==> config.mk <==
export PLATFORM = asap7
export DESIGN_NAME = pong_game_ctrl_flat
export DESIGN_NICKNAME = d
export VERILOG_FILES = /design/src/rtl/pong_game_ctrl_if.sv /design/src/rtl/pong_game_ctrl.sv /design/src/flat_wrapper.sv
export SDC_FILE = /design/constraint.sdc
export NUM_CORES = 1
export LEC_CHECK = 0
export BUFFER_PORTS_ARGS = -buffer_cell BUFx2_ASAP7_75t_R
export CAP_MARGIN = 15
export CORE_MARGIN = 1
export CORE_UTILIZATION = 30
export CORNER = BC
export DETAILED_ROUTE_END_ITERATION = 6
export GPL_ROUTABILITY_DRIVEN = 0
export PLACE_DENSITY = 0.46
export SETUP_SLACK_MARGIN = 15.0
export SYNTH_ARGS = -nofsm -noshare
export SYNTH_HDL_FRONTEND = slang
export SYNTH_SLANG_ARGS = --single-unit
==> constraint.sdc <==
# times in ps, capacitances in fF
create_clock -name i_clk -period 765 [get_ports i_clk]
set_clock_uncertainty 20 [all_clocks]
set_input_delay 114.75 -clock i_clk [delete_from_list [all_inputs] [get_ports i_clk]]
set_output_delay 114.75 -clock i_clk [all_outputs]
set_load 5 [all_outputs]
==> src/rtl/pong_game_ctrl_if.sv <==
// pong_game_ctrl_if
//  Bundles the game controller's frame/paddle inputs and ball/score outputs.
//  slave  : the controller (consumes frame tick, start, paddle geometry; drives ball/score)
//  master : the surrounding system (timing generator, player blocks, renderers)
//  Signals:
//   i_frame_tick  1  one-cycle pulse per frame
//   i_start       1  debounced start button, level
//   i_y1/i_y2     9  paddle top rows
//   i_h1/i_h2     7  paddle heights
//   o_ball_x/y    9  ball top-left corner
//   o_ball_en     1  ball visible
//   o_score1/2    4  player scores
//   o_state       2  0 IDLE, 1 SERVE, 2 PLAY, 3 OVER
//   o_point       1  one-cycle pulse when a point is scored
interface pong_game_ctrl_if;
    logic       i_frame_tick;
    logic       i_start;
    logic [8:0] i_y1;
    logic [8:0] i_y2;
    logic [6:0] i_h1;
    logic [6:0] i_h2;
    logic [8:0] o_ball_x;
    logic [8:0] o_ball_y;
    logic       o_ball_en;
    logic [3:0] o_score1;
    logic [3:0] o_score2;
    logic [1:0] o_state;
    logic       o_point;

    modport master (
        output i_frame_tick, i_start, i_y1, i_y2, i_h1, i_h2,
        input  o_ball_x, o_ball_y, o_ball_en, o_score1, o_score2, o_state, o_point
    );

    modport slave (
        input  i_frame_tick, i_start, i_y1, i_y2, i_h1, i_h2,
        output o_ball_x, o_ball_y, o_ball_en, o_score1, o_score2, o_state, o_point
    );
endinterface

==> src/rtl/pong_game_ctrl.sv <==
// pong_game_ctrl
//  Two-player pong sequencer: ball motion, wall bounces, paddle hits, scoring,
//  serve delay and game-over. All outputs come straight from registers.
//  Ports:
//   i_clk    pixel clock
//   i_rst_n  asynchronous reset, active low
//   bus      pong_game_ctrl_if.slave (frame tick, start, paddles in; ball, scores, state out)
module pong_game_ctrl #(
    parameter int SCREEN_W     = 480,
    parameter int SCREEN_H     = 272,
    parameter int BALL_SIZE    = 8,
    parameter int PADDLE_W     = 6,
    parameter int P1_X         = 0,
    parameter int P2_X         = 474,
    parameter int SPEED        = 2,
    parameter int WIN_SCORE    = 7,
    parameter int SERVE_FRAMES = 60
) (
    input  logic            i_clk,
    input  logic            i_rst_n,
    pong_game_ctrl_if.slave bus
);
    typedef enum logic [1:0] {
        S_IDLE  = 2'd0,
        S_SERVE = 2'd1,
        S_PLAY  = 2'd2,
        S_OVER  = 2'd3
    } state_e;

    localparam int CNT_W = $clog2(SERVE_FRAMES + 1);

    // Geometry is evaluated in 10 bits so sums near the screen edge cannot wrap.
    localparam logic [8:0]       CX       = 9'((SCREEN_W - BALL_SIZE) / 2);
    localparam logic [8:0]       CY       = 9'((SCREEN_H - BALL_SIZE) / 2);
    localparam logic [9:0]       BALL     = 10'(BALL_SIZE);
    localparam logic [9:0]       SPD      = 10'(SPEED);
    localparam logic [9:0]       HMAX     = 10'(SCREEN_H);
    localparam logic [9:0]       YBOT     = 10'(SCREEN_H - BALL_SIZE);
    localparam logic [9:0]       LEFT_LIM = 10'(P1_X + PADDLE_W + SPEED);
    localparam logic [9:0]       LEFT_X   = 10'(P1_X + PADDLE_W);
    localparam logic [9:0]       RIGHT_LIM = 10'(P2_X);
    localparam logic [9:0]       RIGHT_X  = 10'(P2_X - BALL_SIZE);
    localparam logic [3:0]       WIN      = 4'(WIN_SCORE);
    localparam logic [CNT_W-1:0] SERVE_N  = CNT_W'(SERVE_FRAMES);
    localparam logic [CNT_W-1:0] CNT_ONE  = CNT_W'(1);

    state_e           state_q, state_d;
    logic [8:0]       x_q, x_d, y_q, y_d;
    logic             dx_q, dx_d, dy_q, dy_d;   // 1 = moving toward larger coordinate
    logic [3:0]       s1_q, s1_d, s2_q, s2_d;
    logic [CNT_W-1:0] cnt_q, cnt_d;
    logic             start_q;
    logic             en_q, en_d;
    logic             point_q, point_d;

    logic [9:0]       x10_s, y10_s, nx_s, ny_s, bot1_s, bot2_s;
    logic             ndx_s, ndy_s, hit1_s, hit2_s, miss1_s, miss2_s, start_edge_s;
    logic [3:0]       s1_inc_s, s2_inc_s;
    logic [CNT_W-1:0] cnt_inc_s;

    assign x10_s        = {1'b0, x_q};
    assign y10_s        = {1'b0, y_q};
    assign bot1_s       = {1'b0, bus.i_y1} + {3'b000, bus.i_h1};
    assign bot2_s       = {1'b0, bus.i_y2} + {3'b000, bus.i_h2};
    assign hit1_s       = ((y10_s + BALL) > {1'b0, bus.i_y1}) && (y10_s < bot1_s);
    assign hit2_s       = ((y10_s + BALL) > {1'b0, bus.i_y2}) && (y10_s < bot2_s);
    assign start_edge_s = bus.i_start & ~start_q;
    assign s1_inc_s     = s1_q + 4'd1;
    assign s2_inc_s     = s2_q + 4'd1;
    assign cnt_inc_s    = cnt_q + CNT_ONE;

    // Candidate next ball position/direction for a play tick, plus miss detection.
    always_comb begin
        ny_s    = y10_s;
        ndy_s   = dy_q;
        nx_s    = x10_s;
        ndx_s   = dx_q;
        miss1_s = 1'b0;
        miss2_s = 1'b0;
        if (!dy_q && (y10_s < SPD)) begin
            ny_s  = 10'd0;
            ndy_s = 1'b1;
        end else if (dy_q && ((y10_s + BALL + SPD) > HMAX)) begin
            ny_s  = YBOT;
            ndy_s = 1'b0;
        end else if (dy_q) begin
            ny_s = y10_s + SPD;
        end else begin
            ny_s = y10_s - SPD;
        end
        if (!dx_q && (x10_s < LEFT_LIM)) begin
            if (hit1_s) begin
                nx_s  = LEFT_X;
                ndx_s = 1'b1;
            end else begin
                miss1_s = 1'b1;
            end
        end else if (dx_q && ((x10_s + BALL + SPD) > RIGHT_LIM)) begin
            if (hit2_s) begin
                nx_s  = RIGHT_X;
                ndx_s = 1'b0;
            end else begin
                miss2_s = 1'b1;
            end
        end else if (dx_q) begin
            nx_s = x10_s + SPD;
        end else begin
            nx_s = x10_s - SPD;
        end
    end

    // Game sequencer next-state and register updates.
    always_comb begin
        state_d = state_q;
        x_d     = x_q;
        y_d     = y_q;
        dx_d    = dx_q;
        dy_d    = dy_q;
        s1_d    = s1_q;
        s2_d    = s2_q;
        cnt_d   = cnt_q;
        point_d = 1'b0;
        case (state_q)
            S_IDLE, S_OVER: begin
                if (start_edge_s) begin
                    state_d = S_SERVE;
                    s1_d    = 4'd0;
                    s2_d    = 4'd0;
                    cnt_d   = '0;
                end else begin
                    state_d = state_q;
                end
            end
            S_SERVE: begin
                if (bus.i_frame_tick) begin
                    cnt_d = cnt_inc_s;
                    if (cnt_inc_s == SERVE_N) begin
                        state_d = S_PLAY;
                    end else begin
                        state_d = S_SERVE;
                    end
                end else begin
                    cnt_d = cnt_q;
                end
            end
            S_PLAY: begin
                if (bus.i_frame_tick && (miss1_s || miss2_s)) begin
                    // Recentre and serve toward the player who conceded; dy is kept.
                    point_d = 1'b1;
                    x_d     = CX;
                    y_d     = CY;
                    cnt_d   = '0;
                    if (miss1_s) begin
                        dx_d    = 1'b0;
                        s2_d    = s2_inc_s;
                        state_d = (s2_inc_s == WIN) ? S_OVER : S_SERVE;
                    end else begin
                        dx_d    = 1'b1;
                        s1_d    = s1_inc_s;
                        state_d = (s1_inc_s == WIN) ? S_OVER : S_SERVE;
                    end
                end else if (bus.i_frame_tick) begin
                    x_d  = nx_s[8:0];
                    y_d  = ny_s[8:0];
                    dx_d = ndx_s;
                    dy_d = ndy_s;
                end else begin
                    state_d = S_PLAY;
                end
            end
            default: begin
                state_d = S_IDLE;
            end
        endcase
        en_d = (state_d == S_SERVE) || (state_d == S_PLAY);
    end

    // State and datapath registers.
    always_ff @(posedge i_clk or negedge i_rst_n) begin
        if (!i_rst_n) begin
            state_q <= S_IDLE;
            x_q     <= CX;
            y_q     <= CY;
            dx_q    <= 1'b1;
            dy_q    <= 1'b1;
            s1_q    <= 4'd0;
            s2_q    <= 4'd0;
            cnt_q   <= '0;
            start_q <= 1'b0;
            en_q    <= 1'b0;
            point_q <= 1'b0;
        end else begin
            state_q <= state_d;
            x_q     <= x_d;
            y_q     <= y_d;
            dx_q    <= dx_d;
            dy_q    <= dy_d;
            s1_q    <= s1_d;
            s2_q    <= s2_d;
            cnt_q   <= cnt_d;
            start_q <= bus.i_start;
            en_q    <= en_d;
            point_q <= point_d;
        end
    end

    assign bus.o_ball_x  = x_q;
    assign bus.o_ball_y  = y_q;
    assign bus.o_ball_en = en_q;
    assign bus.o_score1  = s1_q;
    assign bus.o_score2  = s2_q;
    assign bus.o_state   = state_q;
    assign bus.o_point   = point_q;
endmodule

==> src/flat_wrapper.sv <==
// flat-port wrapper written by rule: the top's interface ports become plain ports
module pong_game_ctrl_flat 
#(
    parameter int SCREEN_W     = 480,
    parameter int SCREEN_H     = 272,
    parameter int BALL_SIZE    = 8,
    parameter int PADDLE_W     = 6,
    parameter int P1_X         = 0,
    parameter int P2_X         = 474,
    parameter int SPEED        = 2,
    parameter int WIN_SCORE    = 7,
    parameter int SERVE_FRAMES = 60
)
  (i_clk, i_rst_n, bus_i_frame_tick, bus_i_start, bus_i_y1, bus_i_y2, bus_i_h1, bus_i_h2, bus_o_ball_x, bus_o_ball_y, bus_o_ball_en, bus_o_score1, bus_o_score2, bus_o_state, bus_o_point);
  pong_game_ctrl_if bus_i ();
  input  logic i_clk;
  input  logic i_rst_n;
  input wire logic [$bits(bus_i.i_frame_tick)-1:0] bus_i_frame_tick;
  input wire logic [$bits(bus_i.i_start)-1:0] bus_i_start;
  input wire logic [$bits(bus_i.i_y1)-1:0] bus_i_y1;
  input wire logic [$bits(bus_i.i_y2)-1:0] bus_i_y2;
  input wire logic [$bits(bus_i.i_h1)-1:0] bus_i_h1;
  input wire logic [$bits(bus_i.i_h2)-1:0] bus_i_h2;
  output wire logic [$bits(bus_i.o_ball_x)-1:0] bus_o_ball_x;
  output wire logic [$bits(bus_i.o_ball_y)-1:0] bus_o_ball_y;
  output wire logic [$bits(bus_i.o_ball_en)-1:0] bus_o_ball_en;
  output wire logic [$bits(bus_i.o_score1)-1:0] bus_o_score1;
  output wire logic [$bits(bus_i.o_score2)-1:0] bus_o_score2;
  output wire logic [$bits(bus_i.o_state)-1:0] bus_o_state;
  output wire logic [$bits(bus_i.o_point)-1:0] bus_o_point;
  assign bus_i.i_frame_tick = bus_i_frame_tick;
  assign bus_i.i_start = bus_i_start;
  assign bus_i.i_y1 = bus_i_y1;
  assign bus_i.i_y2 = bus_i_y2;
  assign bus_i.i_h1 = bus_i_h1;
  assign bus_i.i_h2 = bus_i_h2;
  assign bus_o_ball_x = bus_i.o_ball_x;
  assign bus_o_ball_y = bus_i.o_ball_y;
  assign bus_o_ball_en = bus_i.o_ball_en;
  assign bus_o_score1 = bus_i.o_score1;
  assign bus_o_score2 = bus_i.o_score2;
  assign bus_o_state = bus_i.o_state;
  assign bus_o_point = bus_i.o_point;
  pong_game_ctrl #(.SCREEN_W(SCREEN_W), .SCREEN_H(SCREEN_H), .BALL_SIZE(BALL_SIZE), .PADDLE_W(PADDLE_W), .P1_X(P1_X), .P2_X(P2_X), .SPEED(SPEED), .WIN_SCORE(WIN_SCORE), .SERVE_FRAMES(SERVE_FRAMES)) u_core (.i_clk(i_clk), .i_rst_n(i_rst_n), .bus(bus_i));
endmodule
[Word-level counts from Yosys, hierarchy flattened]
Cells that the tools add are included.
Word-level totals
  flip-flop bits (word level): 39
  latch bits: 0
  memory bits (writable): 0
  memory bits (read-only): 0
  input port bits: 36
  output and inout port bits: 30
  word-level logic and storage cells: 123
  memories: 0
Cells by class
  add/subtract/negate cells: 13
  multiply operators: 0
  div/mod/pow operators: 0
  $lt $le $gt $ge: 8
  equal/unequal tests: 15
  shifts and indexed selects: 0
  mux-type cells: 48
  bitwise logic cells: 3
  reduce and logical (&&, ||, !) cells: 25
Operators by type and width (number)
  9-bit 2-to-1 mux: 12
  10-bit by 2-bit adder with 10-bit output, second input constant: 2
  9-bit by 4-bit adder with 10-bit output, second input constant: 2
  9-bit by 7-bit adder with 10-bit output: 2
  10-bit by 9-bit > comparator with 1-bit output: 2
  10-bit by 9-bit > comparator with 1-bit output, second input constant: 2
  9-bit by 10-bit < comparator with 1-bit output: 2
  4-bit 2-to-1 mux: 5
  9-bit by 2-bit adder with 9-bit output, second input constant: 2
  6-bit 2-to-1 mux: 3
  6-bit case mux with 3 select lines: 1
  9-bit by 2-bit subtractor with 9-bit output, second input constant: 2
  1-bit 2-to-1 mux: 16
  2-bit 2-to-1 mux: 8
  4-bit case mux with 2 select lines: 2
  4-bit AND reduction: 4
  9-bit by 2-bit < comparator with 1-bit output, second input constant: 1
  9-bit by 4-bit < comparator with 1-bit output, second input constant: 1
  4-bit by 1-bit adder with 4-bit output, second input constant: 2
  4-bit by 3-bit equality test with 1-bit output, second input constant: 2
  1-bit logical AND: 7
  6-bit by 1-bit adder with 6-bit output, second input constant: 1
  2-bit equality test, second input constant: 3
  6-bit equality test, second input constant: 1
  17 further kinds: 27

[Logic depth before layout (Yosys ltp)]
  word-level depth: 12
  gate-level depth with buffers: 14
  mapped depth without buffers: 11

[Least setup slack after synthesis]
OpenSTA, ideal clock, no wires.
  kind: input to register
  start point: input port bus_i_y1[3]
  end point: register u_core.dy_q
  setup time: 14.8 ps
  arrival time: 384.2 ps
  required time: 730.2 ps
  setup slack: 346.0 ps
  cell stages on the path: 14
  buffers on the path: 3
  cell sequence: BUFx3 > XOR2x1 > OA211x2 > AO211x2 > AO22x1 > XNOR2x2 > AND4x1 > AOI211x1 > OR2x2 > BUFx6f > AND3x2 > BUFx6f > NAND2x1 > AO32x2
Between the ends
  word-level cells in the longest chain between the ends: 9
  elaborated cells between the ends (all ways): 10
  those cells by class: 1 x add/sub; 2 x order compare; 2 x mux; 1 x bitwise; 4 x reduce/logical
Ends and longest elaborated chain
  start, declared: line flat_wrapper.sv:20  | input wire logic [$bits(bus_i.i_y1)-1:0] bus_i_y1;
  9-bit by 7-bit adder with 10-bit output: line pong_game_ctrl.sv:63  | assign bot1_s = {1'b0, bus.i_y1} + {3'b000, bus.i_h1};
  9-bit by 10-bit < comparator with 1-bit output: line pong_game_ctrl.sv:65  | assign hit1_s = ((y10_s + BALL) > {1'b0, bus.i_y1}) && (y10_s < bot1_s);
  1-bit logical AND (*): line pong_game_ctrl.sv:65
  1-bit 2-to-1 mux (*): line pong_game_ctrl.sv:92  | if (hit1_s) begin
  1-bit 2-to-1 mux (*): line pong_game_ctrl.sv:91  | if (!dx_q && (x10_s < LEFT_LIM)) begin
  1-bit logical OR (*): line pong_game_ctrl.sv:147  | if (bus.i_frame_tick && (miss1_s || miss2_s)) begin
  1-bit logical AND (*): line pong_game_ctrl.sv:147
  1-bit NOT (no line) (*)
  4-bit AND reduction (no line) (*)
  end signal, assigned: line pong_game_ctrl.sv:197  | dy_q <= dy_d;
  end, declared: line pong_game_ctrl.sv:49  | logic dx_q, dx_d, dy_q, dy_d;
Mark *: on every way between the ends. The rest lies on a longest branch, timed or not.
A chain may end at the register's enable or synchronous reset.

[Final worst setup path]
  start point: input port bus_i_y1[4]
  end point: register u_core.x_q[2] (netlist: u_core.bus.o_ball_x[2])
Between the ends
  word-level cells in the longest chain between the ends: 9
  elaborated cells between the ends (all ways): 13
  those cells by class: 1 x add/sub; 2 x order compare; 2 x eq/ne; 3 x mux; 5 x reduce/logical
Ends and longest elaborated chain
  9-bit by 7-bit adder with 10-bit output: line pong_game_ctrl.sv:63
  9-bit by 10-bit < comparator with 1-bit output: line pong_game_ctrl.sv:65
  1-bit logical AND (*): line pong_game_ctrl.sv:65
  1-bit 2-to-1 mux: line pong_game_ctrl.sv:92
  1-bit 2-to-1 mux: line pong_game_ctrl.sv:91
  1-bit logical OR: line pong_game_ctrl.sv:147
  1-bit logical AND: line pong_game_ctrl.sv:147
  4-bit by 2-bit != test with 1-bit output (no line) (tied with other cells)
  4-bit AND reduction (no line)
  end signal, assigned: line pong_game_ctrl.sv:182  | x_q <= CX;
  end signal, assigned: line pong_game_ctrl.sv:194  | x_q <= x_d;
  end, declared: line pong_game_ctrl.sv:48  | logic [8:0] x_q, x_d, y_q, y_d;
Marked as above.

==> impl_metrics.py <==
metrics = {
    "status": {
        "status": "finished clean",
    },
    "floorplanning": {
        "initial_utilization_pct": 30.4,
        "core_area_um2": 199,
        "core.rowCount": 52,
        "die-width_um": 16.2,
        "die_area_um2": 262,
        "die_h_um": 16.2,
        "io_pins": 66,
    },
    "detailed_routing": {
        "avgViaCountPerCell": 7.00,
        "drt_wl_total_mm": 1.34,
        "final_antenna_net_count": 0,
        "drt-pass1-iter-count": 3,
        "drc": 0,
        "num_vias": 4626,
        "wl_per_cell_um": 2.02,
        "drt_iter0_drc": 122,
    },
    "power": {
        "seqPwrFrac_pct": 33.6,
        "p_sw_share_pct": 45.2,
        "comb_power_share_pct": 54.3,
        "p_leak_nw": 39.5,
        "p_sw_w": 0.000189,
        "clock_power_share_pct": 12.1,
        "powerDensity_mw_per_mm2": 6210,
        "p_int_w": 0.000230,
        "vdd_drop_max_v": 0.00140,
    },
    "yosys": {
        "synth_flop_cell": "DFFASRHQNx1",
        "yosys_register_bits": 37,
        "syn_avg_cell_area_um2": 0.125,
        "yosys.area_share.simple_pct": 25.9,
        "synth_adder_area_share_pct": 3.41,
        "synth_area_um2": 60.3,
        "synth_compound_area_share_pct": 29.1,
        "synth_cell_types": 52,
        "synth_comb_area_leader": "compound AO/OA/AOI/OAI gates",
        "netlist_instances": 483,
        "synth_xor_area_share_pct": 9.67,
        "synthArstFlopShare_pct": 100,
        "yosysWarnings": 1,
        "synth-seq-area-share_pct": 23.3,
    },
    "global_routing": {
        "grt_pass1_wl_mm": 2.15,
        "grt_pass1_vias": 4305,
        "grt-ovfl-total": 0,
        "grt_usage_pct": 6.17,
        "grt_max_degree": 38,
    },
    "setup_path": {
        "path_common_cell": "OA211x2",
        "crit_fanout": 15,
        "arrival_ps": 419,
        "reg2reg_slack_ps": 367,
        "cpPeakStageDelay_ps": 39,
        "path_buf_inv": 1,
        "cp_cell_sequence": "BUFx2 > XOR2x1 > OA211x2 > AO211x2 > AO22x1 > XNOR2x2 > AND4x1 > AOI211x1 > OR2x2 > AND3x2 > OA211x2 > AOI21x1",
        "cp_slowest_cell": "OA211x2",
        "critPathLaunchType": "input port",
        "path_class": "input port to flop",
        "crit_path_end_kind": "flop",
        "crit_family": "compound AO/OA/AOI/OAI gates",
        "cp.required_ps": 773,
    },
    "timing": {
        "worst_pin_slew_ps": 138,
        "fmax_mhz": 2440,
        "fin_crit_ps": 410,
        "finalMaxSlewViolations": 0,
        "setup_violations": 0,
        "whs_ps": 18.5,
        "fin_crit_sh_pct": 53.6,
        "setup_tns_ps": 0,
        "slew_headroom_pct": 56.8,
        "rsz0062_at_grt": "no",
        "final_hold_viol_count": 0,
    },
    "final_layout": {
        "areaGrowthSynthToFinish_pct": 11.8,
        "drive_gt1_share_pct": 38.4,
        "n_antenna_cell": 0,
        "final_cells": 661,
        "fin_nets": 595,
    },
    "cts": {
        "cts_tree": "built",
        "root_buffer": "BUFx4",
        "path_clk_slew_ps": 19,
        "postCtsSetupBuffers": 0,
        "ctsResizeCount": 0,
        "hold_buffers": 0,
        "cts_max_path_buffers": 2,
        "htreeDepth": 2,
        "cts.sinks": 37,
        "clk_latency_ps": 43,
        "cts_buffers": 5,
    },
    "placed_design": {
        "dp_hpwl_mm": 1.05,
        "io_buffers": 63,
        "place_inst": 653,
    },
    "job": {
        "maxCapViolations": 0,
    },
    "hold_path": {
        "hp-class": "flop to flop",
    },
}
==> power groups by stage <==
stage | sequential [W] | clock (W) | combinational, W
after floorplan | 0.000119 | 0 | 0.000216
after global placement | 0.000143 | 0 | 0.000228
after detailed placement | 0.000143 | 0 | 0.000229
after CTS | 0.000141 | 0.0000516 | 0.000229
after global routing | 0.000144 | 0.0000542 | 0.000238
final | 0.000141 | 0.0000506 | 0.000228
==> layout make-up <==
class                           count  area (µm²)
Timing Repair Buffer               63        4.59
Fill cell                        1004         131
Clock inverter                      2       0.160
Tie cell                           39        1.71
Clock buffer                        6       0.685
Multi-Input combinational cell    361        41.1
Tap cell                          104        3.03
Sequential cell                    37        14.0
Inverter                           49        2.16
==> synthesized netlist by cell type (5+ instances only) <==
| cell type | number | area (µm²) |
|---|---|---|
| AND2x2 | 24 | 2.10 |
| AND3x1 | 15 | 1.31 |
| AND4x1 | 8 | 0.816 |
| AO21x1 | 32 | 2.80 |
| AO221x1 | 6 | 0.875 |
| AO32x1 | 10 | 1.17 |
| AOI21x1 | 9 | 1.05 |
| AOI22x1 | 5 | 0.729 |
| BUFx2 | 23 | 1.68 |
| BUFx6f | 5 | 0.729 |
| DFFASRHQNx1 | 37 | 14.0 |
| INVx1 | 48 | 2.10 |
| MAJx2 | 11 | 1.44 |
| NAND2x1 | 27 | 2.36 |
| NOR2x1 | 22 | 1.92 |
| OA211x2 | 12 | 1.40 |
| OA21x2 | 19 | 1.94 |
| OA22x2 | 5 | 0.729 |
| OAI21x1 | 21 | 2.45 |
| OAI22x1 | 5 | 0.729 |
| OR2x2 | 18 | 1.57 |
| OR3x1 | 22 | 1.92 |
| OR4x1 | 11 | 1.12 |
| XNOR2x2 | 16 | 2.57 |
| XOR2x2 | 16 | 2.57 |
==> through the flow <==
| stage | total power [W] | setup slack, ps | utilization (%) | area, µm² |
|---|---|---|---|---|
| after floorplan | 0.000335 | 346 | - | 61.9 |
| after detailed placement | 0.000372 | 311 | 33.5 | 66.6 |
| after global placement | 0.000371 | 316 | 33.5 | 66.6 |
| after CTS | 0.000422 | 355 | 33.9 | 67.4 |
| after global routing | 0.000437 | 348 | 33.9 | 67.4 |
| final | 0.000419 | 355 | 33.9 | 67.4 |
==> state kept, by name, indices dropped and copies added, names as in the netlist, 2 cells and up <==
register	flops
u_core.bus.o_ball_x	8
u_core.bus.o_ball_y	8
u_core.bus.o_score1	4
u_core.bus.o_score2	4
u_core.bus.o_state	2
u_core.cnt_q	6
==> layout by cell type (no fill, tap or decap), types with 6 or more instances in the layout <==
| cell | instances |
|---|---|
| OR4x1 | 11 |
| DFFASRHQNx1 | 37 |
| AO221x1 | 6 |
| XOR2x2 | 16 |
| AND3x1 | 15 |
| OR2x2 | 18 |
| OR3x1 | 22 |
| INVx1 | 48 |
| AND4x1 | 8 |
| NAND2x1 | 27 |
| NOR2x1 | 22 |
| AND2x2 | 24 |
| OA211x2 | 12 |
| AO21x1 | 32 |
| OA21x2 | 19 |
| MAJx2 | 11 |
| AOI21x1 | 9 |
| AO32x1 | 10 |
| OAI21x1 | 21 |
| XNOR2x2 | 16 |
| BUFx2 | 63 |
| TIEHIx1 | 37 |
==> worst paths after layout <==
check	startpoint	endpoint	depth (start not counted)
worst max register to register	u_core.bus.o_ball_y[3]	u_core.bus.o_ball_x[8]	11
worst min register to register	u_core.bus.o_score1[3]	u_core.bus.o_score1[3]	1
min in group asynchronous	i_rst_n	u_core.cnt_q[5]	1
max in group asynchronous	i_rst_n	u_core.bus.o_ball_x[3]	1
worst min-delay path	u_core.bus.o_score1[3]	u_core.bus.o_score1[3]	1
worst max-delay path	bus_i_y1[4]	u_core.bus.o_ball_x[2]	12
==> logic make-up after synthesis <==
family / after synthesis
compound gates: 146
xor+xnor: 36
fa+ha+maj: 14
buf+inv: 83
flops: 37
other cells: 2
simple gates: 165
==> metal layers <==
| metal | wire [µm] | up-vias | GRT usage (%) |
|---|---|---|---|
| M1 | - | 1799 | - |
| M2 | 606 | 2618 | 15.4 |
| M3 | 621 | 163 | 11.7 |
| M4 | 69 | 46 | 1.51 |
| M5 | 40 | 0 | 1.40 |
| M6 | 0 | 0 | 0 |
| M7 | 0 | - | 0 |
Note: power is estimated with default switching activity, not from simulation.
